**src/rtl/universal_reg.sv**
```systemverilog
// WIDTH-bit general-purpose register: load, shift, rotate and count with a
// registered carry/borrow flag, synchronous active-low reset and clock enable.
module universal_reg #(
   parameter int               WIDTH     = 8,
   parameter logic [WIDTH-1:0] RESET_VAL = {WIDTH{1'b0}}
) (
   input  logic             CLK,
   input  logic             RST_N,
   input  logic             EN,
   input  logic [2:0]       MODE,
   input  logic [WIDTH-1:0] D,
   input  logic             SIN,
   output logic [WIDTH-1:0] Q,
   output logic [WIDTH-1:0] Q_bar,
   output logic             CARRY,
   output logic             ZERO
);

   typedef enum logic [2:0] {
      MODE_HOLD = 3'b000,
      MODE_LOAD = 3'b001,
      MODE_SHL  = 3'b010,
      MODE_SHR  = 3'b011,
      MODE_ROL  = 3'b100,
      MODE_ROR  = 3'b101,
      MODE_INC  = 3'b110,
      MODE_DEC  = 3'b111
   } mode_e;

   mode_e            mode_s;
   logic [WIDTH-1:0] q_r;
   logic             carry_r;
   logic [WIDTH-1:0] q_next_s;
   logic             carry_next_s;
   logic [WIDTH:0]   inc_s;
   logic [WIDTH-1:0] dec_s;
   logic             q_is_zero_s;

   assign mode_s      = mode_e'(MODE);
   // Increment is widened by one bit so the wrap-out lands directly in CARRY.
   assign inc_s       = {1'b0, q_r} + {{WIDTH{1'b0}}, 1'b1};
   assign dec_s       = q_r - {{(WIDTH-1){1'b0}}, 1'b1};
   assign q_is_zero_s = (q_r == {WIDTH{1'b0}});

   // Next-state selection for Q and CARRY from the current mode.
   always_comb begin
      q_next_s     = q_r;
      carry_next_s = carry_r;
      if (EN) begin
         case (mode_s)
            MODE_HOLD: begin
               q_next_s     = q_r;
               carry_next_s = carry_r;
            end
            MODE_LOAD: begin
               q_next_s     = D;
               carry_next_s = 1'b0;
            end
            MODE_SHL: begin
               q_next_s     = {q_r[WIDTH-2:0], SIN};
               carry_next_s = q_r[WIDTH-1];
            end
            MODE_SHR: begin
               q_next_s     = {SIN, q_r[WIDTH-1:1]};
               carry_next_s = q_r[0];
            end
            MODE_ROL: begin
               q_next_s     = {q_r[WIDTH-2:0], q_r[WIDTH-1]};
               carry_next_s = q_r[WIDTH-1];
            end
            MODE_ROR: begin
               q_next_s     = {q_r[0], q_r[WIDTH-1:1]};
               carry_next_s = q_r[0];
            end
            MODE_INC: begin
               q_next_s     = inc_s[WIDTH-1:0];
               carry_next_s = inc_s[WIDTH];
            end
            MODE_DEC: begin
               q_next_s     = dec_s;
               carry_next_s = q_is_zero_s;
            end
            default: begin
               q_next_s     = q_r;
               carry_next_s = carry_r;
            end
         endcase
      end else begin
         q_next_s     = q_r;
         carry_next_s = carry_r;
      end
   end

   // State register; reset wins over enable and mode.
   always_ff @(posedge CLK) begin
      if (!RST_N) begin
         q_r     <= RESET_VAL;
         carry_r <= 1'b0;
      end else begin
         q_r     <= q_next_s;
         carry_r <= carry_next_s;
      end
   end

   assign Q     = q_r;
   assign Q_bar = ~q_r;
   assign CARRY = carry_r;
   assign ZERO  = q_is_zero_s;

endmodule

```
**config.mk**
```make
export PLATFORM = ihp-sg13g2
export DESIGN_NAME = universal_reg
export DESIGN_NICKNAME = d
export VERILOG_FILES = /design/src/rtl/universal_reg.sv
export SDC_FILE = /design/constraint.sdc
export NUM_CORES = 1
export LEC_CHECK = 0
export ABC_AREA = 1
export BUFFER_PORTS_ARGS = -buffer_cell sg13g2_buf_2
export CORE_AREA = 20 20 83 86
export DETAILED_ROUTE_END_ITERATION = 6
export DIE_AREA = 0 0 103 106
export GPL_TIMING_DRIVEN = 0
export PLACE_DENSITY = 0.67
export REMOVE_ABC_BUFFERS = 1
export SYNTH_ARGS = -nofsm -noshare
export SYNTH_HDL_FRONTEND = slang
export SYNTH_SLANG_ARGS = --single-unit
```
**constraint.sdc**
```tcl
create_clock -name CLK -period 1.3 [get_ports CLK]
set_input_delay 0.065 -clock CLK [delete_from_list [all_inputs] [get_ports CLK]]
set_output_delay 0.065 -clock CLK [all_outputs]
set_load 0.01 [all_outputs]
```
==> reports/qor.csv, run 1 <==
metric,value,unit
status,finished clean,
dieArea,0.0109,mm^2
postLayoutCellArea,0.00205,mm^2
clockBufferDepth,2,
drc_errors,0,
synth_mux_area_share,0,%
nets,211,
synth_compound_area_share,21.1,%
vias,1102,
ir_drop,5.09,mV
crit_fanout,8,
fillers,257,
yosysWarnings,1,
cap_viol_max_count,0,
leakage,110,nW
die_h,106,um
crit_start,Q[0],
placed_cells,185,
initial_core_util,43.4,%
path_class,flip-flop to flip-flop,
cp-end-kind,flip-flop,
cp_cell_sequence,"buf_2, nor2_2, nand3_1, nor3_2, buf_2, xnor2_1, o21ai_1, nor2_1, nor2_1",
synth_comb_area_leader,simple AND/OR/NAND/NOR gates,
ant_nets,0,
reg2regPathDepth,9,
place_hpwl,3.21,mm
num_io_pins,33,
startpoint_type,flip-flop,
clk_latency,170,ps
setup_ws,86.3,ps
synthesis.instances,144,
viasPerCell,5.65,
worst_slew_pin_slew,315,ps
cp.arrival,1270,ps
hold_slack,57.1,ps
area_delta_synth_final,25.4,%
setup_viol,0,
skew,1.31,ps
crit_required,1350,ps
reg2reg_from,Q[0],
yosysSeqAreaShare,26.9,%
core_area,0.00377,mm^2
period_needed,1210,ps
chipWidth,103,um
drt-pass1-iter-count,4,
globalplace.congestion,0.493,
cp.depth,9,
cts_inserted_buffers,3,
drv_fanout,0,
portBuffers,32,
hold_viol_final,0,
hold-path-cell-count,3,
finalNonFillerCells,195,
dp_slack,-7.37,ps
num_antenna_cells,0,
antenna_found_initial,0,
hold_start,RST_N,
slew_headroom,87.5,%
drive_above_1_share,25.1,%
grt_max_degree,9,
crit_buf_inv,2,
grt_pass1_wl,6.43,mm
synth_area,0.00164,mm^2
rsz0062_at_grt,false,
routed_wl,4.22,mm
track_usage,5.27,%
power.density,375,mW/mm^2
root_buffer,buf_2,
grt_pass1_vias,1050,
yosys_most_used_dff,dfrbpq_1,
clock-sinks,9,
period_share,93.4,%
wl_per_cell,21.6,um
ctsHtreeMaxLevel,1,
grt-ovfl-total,0,
tap_cells,0,
cts_tree,built,
synth_cell_types,25,
placed_area,0.00197,mm^2
cp_slowest_cell,dfrbpq_1,
max_freq,0.824,GHz
hold_path.class,input pin to flip-flop,
drtIter0Drc,61,
slew_viol_final,0,
ys_ff_latch,9,
synthXorXnorAreaFrac,2.66,%
synthSimpleGateAreaFrac,39.4,%
path_clk_slew,70,ps
critPathTopFamily,simple AND/OR/NAND/NOR gates,
cpPeakStageDelay,210,ps
avgSynthCellArea,11.4,um^2
num_rows,16,
==> routing by layer <==
layer / global-route usage (%) / up-vias / routed length [um]
Metal1: - / 589 / -
Metal5: 0 / - / 0
Metal2: 14.2 / 486 / 2370
Metal3: 7.83 / 27 / 1740
Metal4: 0 / 0 / 99
==> Yosys cell counts, types with 3 or more instances <==
cell type / number / area (um^2)
a21oi_1: 17 / 154
a221oi_1: 3 / 43.5
and2_1: 4 / 36.3
dfrbpq_1: 9 / 441
inv_1: 16 / 87.1
nand2_1: 19 / 138
nand2_2: 4 / 43.5
nand2b_1: 3 / 27.2
nand3_1: 12 / 109
nand4_1: 3 / 32.7
nor2_1: 12 / 87.1
nor2b_1: 3 / 27.2
nor3_1: 5 / 45.4
nor4_1: 3 / 32.7
o21ai_1: 14 / 127
xnor2_1: 3 / 43.5
==> report_power, final <==
part	internal (mW)	switching, mW
clock	0.0485	0.0720
combinational	0.0981	0.131
sequential	0.400	0.0209
==> sequential cells by signal, summed over array words and instances (netlist names) <==
signal and count:
CARRY 1, Q 8
==> worst min-delay path, stage by stage <==
cell and delay [ps]:
buf_2 60, o21ai_1 40, a21oi_1 30
==> layout make-up <==
cell class | count | area [um^2] | area share (%)
multi-input combinational | 112 | 1040 | 50.4
sequential | 9 | 445 | 21.6
timing repair buffer | 43 | 374 | 18.2
inverter | 18 | 102 | 4.95
tie | 9 | 65.3 | 3.18
clock buffer | 3 | 27.2 | 1.33
clock inverter | 1 | 5.44 | 0.265
==> metrics by stage <==
step / setup TNS [ps] / power, mW / util, %
5_1_grt: 0 / 0.811 / 54.4
3_3_place_gp: 0 / 0.633 / 51.2
6_report: 0 / 0.771 / 54.4
4_1_cts: 0 / 0.766 / 53.7
2_1_floorplan: 0 / 0.549 / -
3_5_place_dp: -7.37 / 0.640 / 52.2
==> logic make-up after synthesis <==
logic type	Yosys count
other cells	1
buf+inv	22
simple gates	73
compound gates	36
flops	9
xor+xnor	3
==> worst paths after layout <==
| check | to | slack (ps) |
|---|---|---|
| hold / removal | Q[4] | 60 |
| hold reg to reg | CARRY | 350 |
| setup reg to reg | Q[6] | 90 |
| setup / recovery | Q[6] | 90 |
==> cells in the final DEF, fill, tap and decap left out, types with 2 or more instances in the layout <==
cell	netlist	final
nor3_1	5	5
nand3_1	12	12
buf_1	2	9
tiehi	1	9
and2_1	4	4
a221oi_1	3	3
nor4_1	3	3
nand2_2	4	4
a21oi_1	17	17
nor2b_1	3	3
a22oi_1	2	2
nand4_1	3	3
xnor2_1	3	3
buf_2	0	37
dfrbpq_2	0	2
o21ai_1	14	14
nor2_1	12	12
nand2b_1	3	3
inv_2	2	2
nor2_2	2	2
dfrbpq_1	9	7
nand2_1	19	19
nor3_2	2	2
inv_1	16	17
==> repair_timing <==
item	CTS	global route
hold endpoints to repair	0	0
resized for setup	0	3
pin swaps	1	3
gates cloned	0	0
hold buffers	0	0
setup buffers	3	3
setup endpoints to repair	3	5
(Power assumes the default switching activity.)
==> inputs of run 2 (changes only) <==
--- a/config.mk
+++ b/config.mk
@@ -5,13 +5,13 @@
 export SDC_FILE = /design/constraint.sdc
 export NUM_CORES = 1
 export LEC_CHECK = 0
-export ABC_AREA = 1
 export BUFFER_PORTS_ARGS = -buffer_cell sg13g2_buf_2
 export CORE_AREA = 20 20 83 86
 export DETAILED_ROUTE_END_ITERATION = 6
 export DIE_AREA = 0 0 103 106
 export GPL_TIMING_DRIVEN = 0
-export PLACE_DENSITY = 0.67
+export PLACE_DENSITY = 0.77
+export RECOVER_POWER = 25
 export REMOVE_ABC_BUFFERS = 1
 export SYNTH_ARGS = -nofsm -noshare
 export SYNTH_HDL_FRONTEND = slang
==> run 2 against run 1 <==
  * Non-clock buffer count increased by 20
  * Utilization grew 15 points
  * Register-to-register slack got worse by 70 ps
  * Global-route usage up 2.4 points
  * Sequential cell count unchanged
  * Clock power rose by 4%
  * Clock skew is 8.5 ps higher
  * Die area is the same
  * Largest power group unchanged
==> reports/qor.csv, run 2 <==
metric,value,unit,change
status,finished clean,,
max_freq,0.779,GHz,-5.5%
cts_inserted_buffers,3,,unchanged
num_io_pins,33,,unchanged
power.density,339,mW/mm^2,-9.7%
num_rows,16,,unchanged
routed_wl,6.12,mm,+45%
hold_path.class,input pin to flip-flop,,
top_usage_layer,Metal2,,
crit_fanout,4,,-4
clk_latency,180,ps,about the same
cp-end-kind,flip-flop,,
use_metal3,10.4,%,+2.6 points
num_antenna_cells,0,,unchanged
layout_common_cells,"buf_2 (35), buf_1 (28), o21ai_1 (18)",,
layout_commonest_cell,buf_2,,
ys_top_cells_by_area,"dfrbpq_1 (22%), a221oi_1 (8.6%), o21ai_1 (8.1%), a21oi_1 (5.8%), nand3_1 (4.9%)",,
ant_nets,0,,unchanged
period_needed,1280,ps,+70.3 ps
area_delta_synth_final,28.6,%,
root_buffer,buf_2,,
path_class,flip-flop to flip-flop,,
slew_headroom,89.2,%,+1.7 points
grt_max_degree,9,,unchanged
place_hpwl,4.61,mm,+44%
track_usage,7.68,%,+2.4 points
cp.arrival,1330,ps,+60 ps
cap_viol_max_count,0,,unchanged
setup_viol,0,,unchanged
grt_pass1_wl,9.27,mm,+44%
finalNonFillerCells,229,,+17%
chipWidth,103,um,unchanged
drt-pass1-iter-count,4,,unchanged
tap_cells,0,,unchanged
fin_util,68.9,%,+15 points
drc_errors,0,,unchanged
drtIter0Drc,262,,+330%
grt_use_metal2,20.4,%,+6.2 points
use_metal4,1.70,%,+1.7 points
avgSynthCellArea,12.2,um^2,+7.1%
ctsHtreeMaxLevel,1,,unchanged
synth_area,0.00202,mm^2,+23%
ys_ff_latch,9,,unchanged
path_clk_slew,80,ps,about the same
wl_per_cell,26.7,um,+24%
synth_cell_types,32,,+28%
vias,1547,,+40%
core_area,0.00377,mm^2,unchanged
initial_core_util,53.6,%,+10 points
grt-ovfl-total,0,,unchanged
synth.most_common_cell,o21ai_1,,
placed_cells,212,,+15%
cts_tree,built,,
skew,9.79,ps,+8.47 ps
startpoint_type,flip-flop,,
drv_fanout,0,,unchanged
hold_viol_final,0,,unchanged
rsz0062_at_grt,true,,
crit_required,1350,ps,about the same
dieArea,0.0109,mm^2,unchanged
worst_slew_pin_slew,271,ps,-43.5 ps
viasPerCell,6.76,,+20%
synthesis.instances,166,,+15%
yosysWarnings,1,,unchanged
portBuffers,32,,unchanged
ir_drop,6.07,mV,+19%
grt_pass1_vias,1418,,+35%
clockBufferDepth,2,,unchanged
largest_register_ffs,8,,unchanged
clock-sinks,9,,unchanged
drive_above_1_share,21.8,%,-3.3 points
globalplace.congestion,0.527,,+6.9%
yosysTopAreaCell,dfrbpq_1,,
antenna_found_initial,0,,unchanged
netlist.area_leader.share,21.8,%,-5.1 points
slew_viol_final,0,,unchanged
yosysSeqAreaShare,21.8,%,-5.1 points
die_h,106,um,unchanged
leakage,84.4,nW,-23%
yosys_most_used_dff,dfrbpq_1,,
synthTopCellsByCount,"o21ai_1 (18), a21oi_1 (13), inv_1 (13)",,
period_share,98.8,%,+5.4 points
nets,245,,+16%
[run 2: changes by cell type after synthesis, moves of 4 or more]
cell	before	now
a21o_1	0	5
a21oi_1	17	13
a221oi_1	3	12
buf_2	0	5
mux2_1	0	4
nand2_1	19	9
nand2_2	4	0
nand3b_1	0	4
o21ai_1	14	18
[run 2: cells by family after synthesis]
group	Yosys count	share of synthesized area, %
DFF	9	21.8
muxes	5	4.57
AOI/OAI and AO/OA	52	27.8
buffers and inverters	25	9.42
other	1	0.359
and+or+nand+nor	71	33.9
xor gates and xnor gates	3	2.15
[run 2: final timing paths]
check,startpoint,cells after the start,to,slack [ps]
max,Q[1],8,Q[6],20
min,RST_N,3,CARRY,90
max reg2reg,Q[1],8,Q[6],20
min reg2reg,Q[4],2,Q[4],340
[run 2: power breakdown]
part / internal (mW) / switching (mW)
sequential: 0.400 / 0.0110
combinational: 0.151 / 0.193
clock: 0.0487 / 0.0778
[run 2: critical path: stages, from the launching register on]
cell,delay [ps]
dfrbpq_2,210
buf_8,80
buf_16,70
or4_1,230
buf_1,90
nor4_2,140
a221oi_1,120
a21o_1,140
a21oi_2,60
[run 2: cell type report]
| type | instances | area, um^2 |
|---|---|---|
| Multi-Input combinational cell | 131 | 1410 |
| Tie cell | 9 | 65.3 |
| Inverter | 13 | 70.8 |
| Timing Repair Buffer | 63 | 577 |
| Clock inverter | 1 | 5.44 |
| Clock buffer | 3 | 27.2 |
| Fill cell | 217 | 1170 |
| Sequential cell | 9 | 445 |
[run 2: stage by stage]
step | cell area (um^2) | power [mW] | TNS (ps) | hold slack [ps] | setup slack [ps]
after global placement | 2250 | 0.690 | -52.3 | 261 | -52.3
final | 2600 | 0.882 | 0 | 86.0 | 16.0
after CTS | 2490 | 0.858 | -1.88 | 74.8 | -1.88
after global routing | 2600 | 0.929 | -196 | 70.0 | -60.1
after floorplan | 1960 | 0.590 | 0 | 152 | 130
after detailed placement | 2380 | 0.718 | -995 | 263 | -224
[run 2: routing by layer]
metal   share of wire, %  routed length, um
Metal5              0.77                 47
Metal2                45               2740
Metal4                13                808
Metal3                41               2530
[run 2: timing repair]
action,4_1_cts,5_1_grt
setup endpoints to repair,8,6
resized for setup,9,12
setup buffers,7,7
hold buffers,0,0
pin swaps,5,6
==> inputs of run 3 (changes only) <==
--- a/config.mk
+++ b/config.mk
@@ -5,12 +5,13 @@
 export SDC_FILE = /design/constraint.sdc
 export NUM_CORES = 1
 export LEC_CHECK = 0
+export ABC_AREA = 1
 export BUFFER_PORTS_ARGS = -buffer_cell sg13g2_buf_2
 export CORE_AREA = 20 20 83 86
 export DETAILED_ROUTE_END_ITERATION = 6
 export DIE_AREA = 0 0 103 106
 export GPL_TIMING_DRIVEN = 0
-export PLACE_DENSITY = 0.77
+export PLACE_DENSITY = 0.67
 export RECOVER_POWER = 25
 export REMOVE_ABC_BUFFERS = 1
 export SYNTH_ARGS = -nofsm -noshare
==> run 3 against run 2 <==
  * Maximum frequency is 7.1% higher
  * Sequential cell count stayed put
  * Largest cell class unchanged
  * Sequential share of layout area is 4.6 points higher
  * Power is 13% lower
  * Die area stayed put
  * Clock skew is 9.4 ps lower
  * Count of clock-buffer cells in the layout stayed put
  * Cell count is 15% lower
  * Cell area is 21% lower
==> reports/qor.csv, run 3 (same netlist as run 1, synthesis figures left out) <==
metric,value,unit,change
num_antenna_cells,0,,unchanged
reg2reg_from,Q[0],,
wl_per_cell,21.5,um,-20%
timing.rr.end,Q[6],,
chipWidth,103,um,unchanged
placed_area,0.00197,mm^2,-17%
cpPeakStageDelay,210,ps,-20 ps
finalNonFillerCells,195,,-15%
drive_above_1_share,23.1,%,+1.2 points
drtIter0Drc,82,,-69%
largest_register_ffs,8,,unchanged
critPathTopFamily,simple AND/OR/NAND/NOR gates,,
dieArea,0.0109,mm^2,unchanged
cts_inserted_buffers,3,,unchanged
globalplace.congestion,0.493,,-6.5%
hold_path.class,input pin to flip-flop,,
power.density,375,mW/mm^2,+11%
cap_viol_max_count,0,,unchanged
placed_cells,185,,-13%
path_clk_slew,60,ps,-20 ps
worst_slew_pin_slew,283,ps,+12.2 ps
hold-path-cell-count,3,,unchanged
setup_tns,0,ps,unchanged
vias,1091,,-29%
clockBufferDepth,2,,unchanged
viasPerCell,5.59,,-17%
clk_latency,170,ps,about the same
drv_fanout,0,,unchanged
layout_commonest_cell,buf_2,,
slew_headroom,88.7,%,-0.49 points
cp_cell_sequence,"buf_2, nor2_2, nand3_1, nor3_2, buf_2, xnor2_1, o21ai_1, nor2_1, nor2_1",,
crit_required,1350,ps,about the same
multiInputGateArea,0.00104,mm^2,-27%
num_io_pins,33,,unchanged
fillers,258,,+19%
crit_buf_inv,2,,-1
postLayoutCellArea,0.00205,mm^2,-21%
path_class,flip-flop to flip-flop,,
hold_slack,59.1,ps,-26.9 ps
drt-metal2-wl,2.24,mm,-18%
status,finished clean,,
reg2regPathDepth,9,,+1
clock-sinks,9,,unchanged
hold_viol_final,0,,unchanged
layout_common_cells,"buf_2 (33), nand2_1 (19), inv_1 (17), a21oi_1 (17), o21ai_1 (14)",,
antenna_found_initial,0,,unchanged
ir_drop,5.04,mV,-17%
hold_start,RST_N,,
dp_slack,-7.37,ps,+216 ps
total_power,0.767,mW,-13%
ctsHtreeMaxLevel,1,,unchanged
drt-pass1-iter-count,4,,unchanged
nets,211,,-14%
hold_buffers,0,,unchanged
max_freq,0.834,GHz,+7.1%
regArea,445,um^2,unchanged
grt_pass1_wl,6.43,mm,-31%
setup_ws,101,ps,+84.7 ps
cp-end-kind,flip-flop,,
drc_errors,0,,unchanged
route.metal4.wl,241,um,-70%
slew_viol_final,0,,unchanged
cp.arrival,1250,ps,-80 ps
portBuffers,32,,unchanged
rsz0062_at_grt,false,,
crit_fanout,8,,+4
hold_end,Q[4],,
area_delta_synth_final,24.9,%,
cp_slowest_cell,dfrbpq_1,,
dr_wl_metal3,1.71,mm,-32%
place_hpwl,3.21,mm,-30%
r2r_slack,100,ps,+80 ps
initial_core_util,43.4,%,-10 points
leakage,109,nW,+29%
period_share,92.3,%,-6.5 points
grt_pass1_vias,1050,,-26%
routed_wl,4.19,mm,-31%
core_area,0.00377,mm^2,unchanged
grt_max_degree,9,,unchanged
num_rows,16,,unchanged
root_buffer,buf_2,,
fin_util,54.2,%,-15 points
period_needed,1200,ps,-84.7 ps
die_h,106,um,unchanged
ant_nets,0,,unchanged
tap_cells,0,,unchanged
cts_tree,built,,
grt-ovfl-total,0,,unchanged
setup_viol,0,,unchanged
track_usage,5.27,%,-2.4 points
startpoint_type,flip-flop,,
skew,0.353,ps,-9.43 ps
-- run 3: power by group --
| group | total (mW) | internal [mW] | switching [mW] |
|---|---|---|---|
| clock | 0.120 | 0.0485 | 0.0714 |
| sequential | 0.421 | 0.400 | 0.0205 |
| combinational | 0.226 | 0.0962 | 0.130 |
| total | 0.767 | 0.545 | 0.222 |
-- run 3: how the worst max path moves through the flow --
stage,startpoint,to,depth (start not counted)
after floorplan,Q[0],Q[7],7
after global placement,Q[0],Q[7],7
after detailed placement,Q[0],Q[7],10
after CTS,Q[0],Q[6],9
after global routing,Q[0],ZERO,7
final,Q[0],Q[6],9
-- run 3: cell type report --
class	count	area share, %
Multi-Input combinational cell	112	50.6
Sequential cell	9	21.7
Clock buffer	3	1.33
Timing Repair Buffer	43	17.9
Inverter	18	4.96
Tie cell	9	3.19
Clock inverter	1	0.266
-- run 3: repair_timing --
action	CTS	global route
gates resized for setup	0	3
setup buffers	3	3
setup endpoints to repair	3	5
endpoints found under the hold margin	0	0
pin swaps	1	3
-- run 3: worst min-delay path, delay by kind of cell --
family                 cells  cell delay [ps]
buffers and inverters      1               60
AO/OA/AOI/OAI              2               70
-- run 3: per-layer routing --
| metal | vias to the layer above | global-route usage [%] | part of all wire [%] |
|---|---|---|---|
| Metal5 | - | 0 | 0 |
| Metal4 | 0 | 0 | 5.8 |
| Metal3 | 41 | 7.83 | 41 |
| Metal2 | 461 | 14.2 | 53 |
| Metal1 | 589 | - | - |
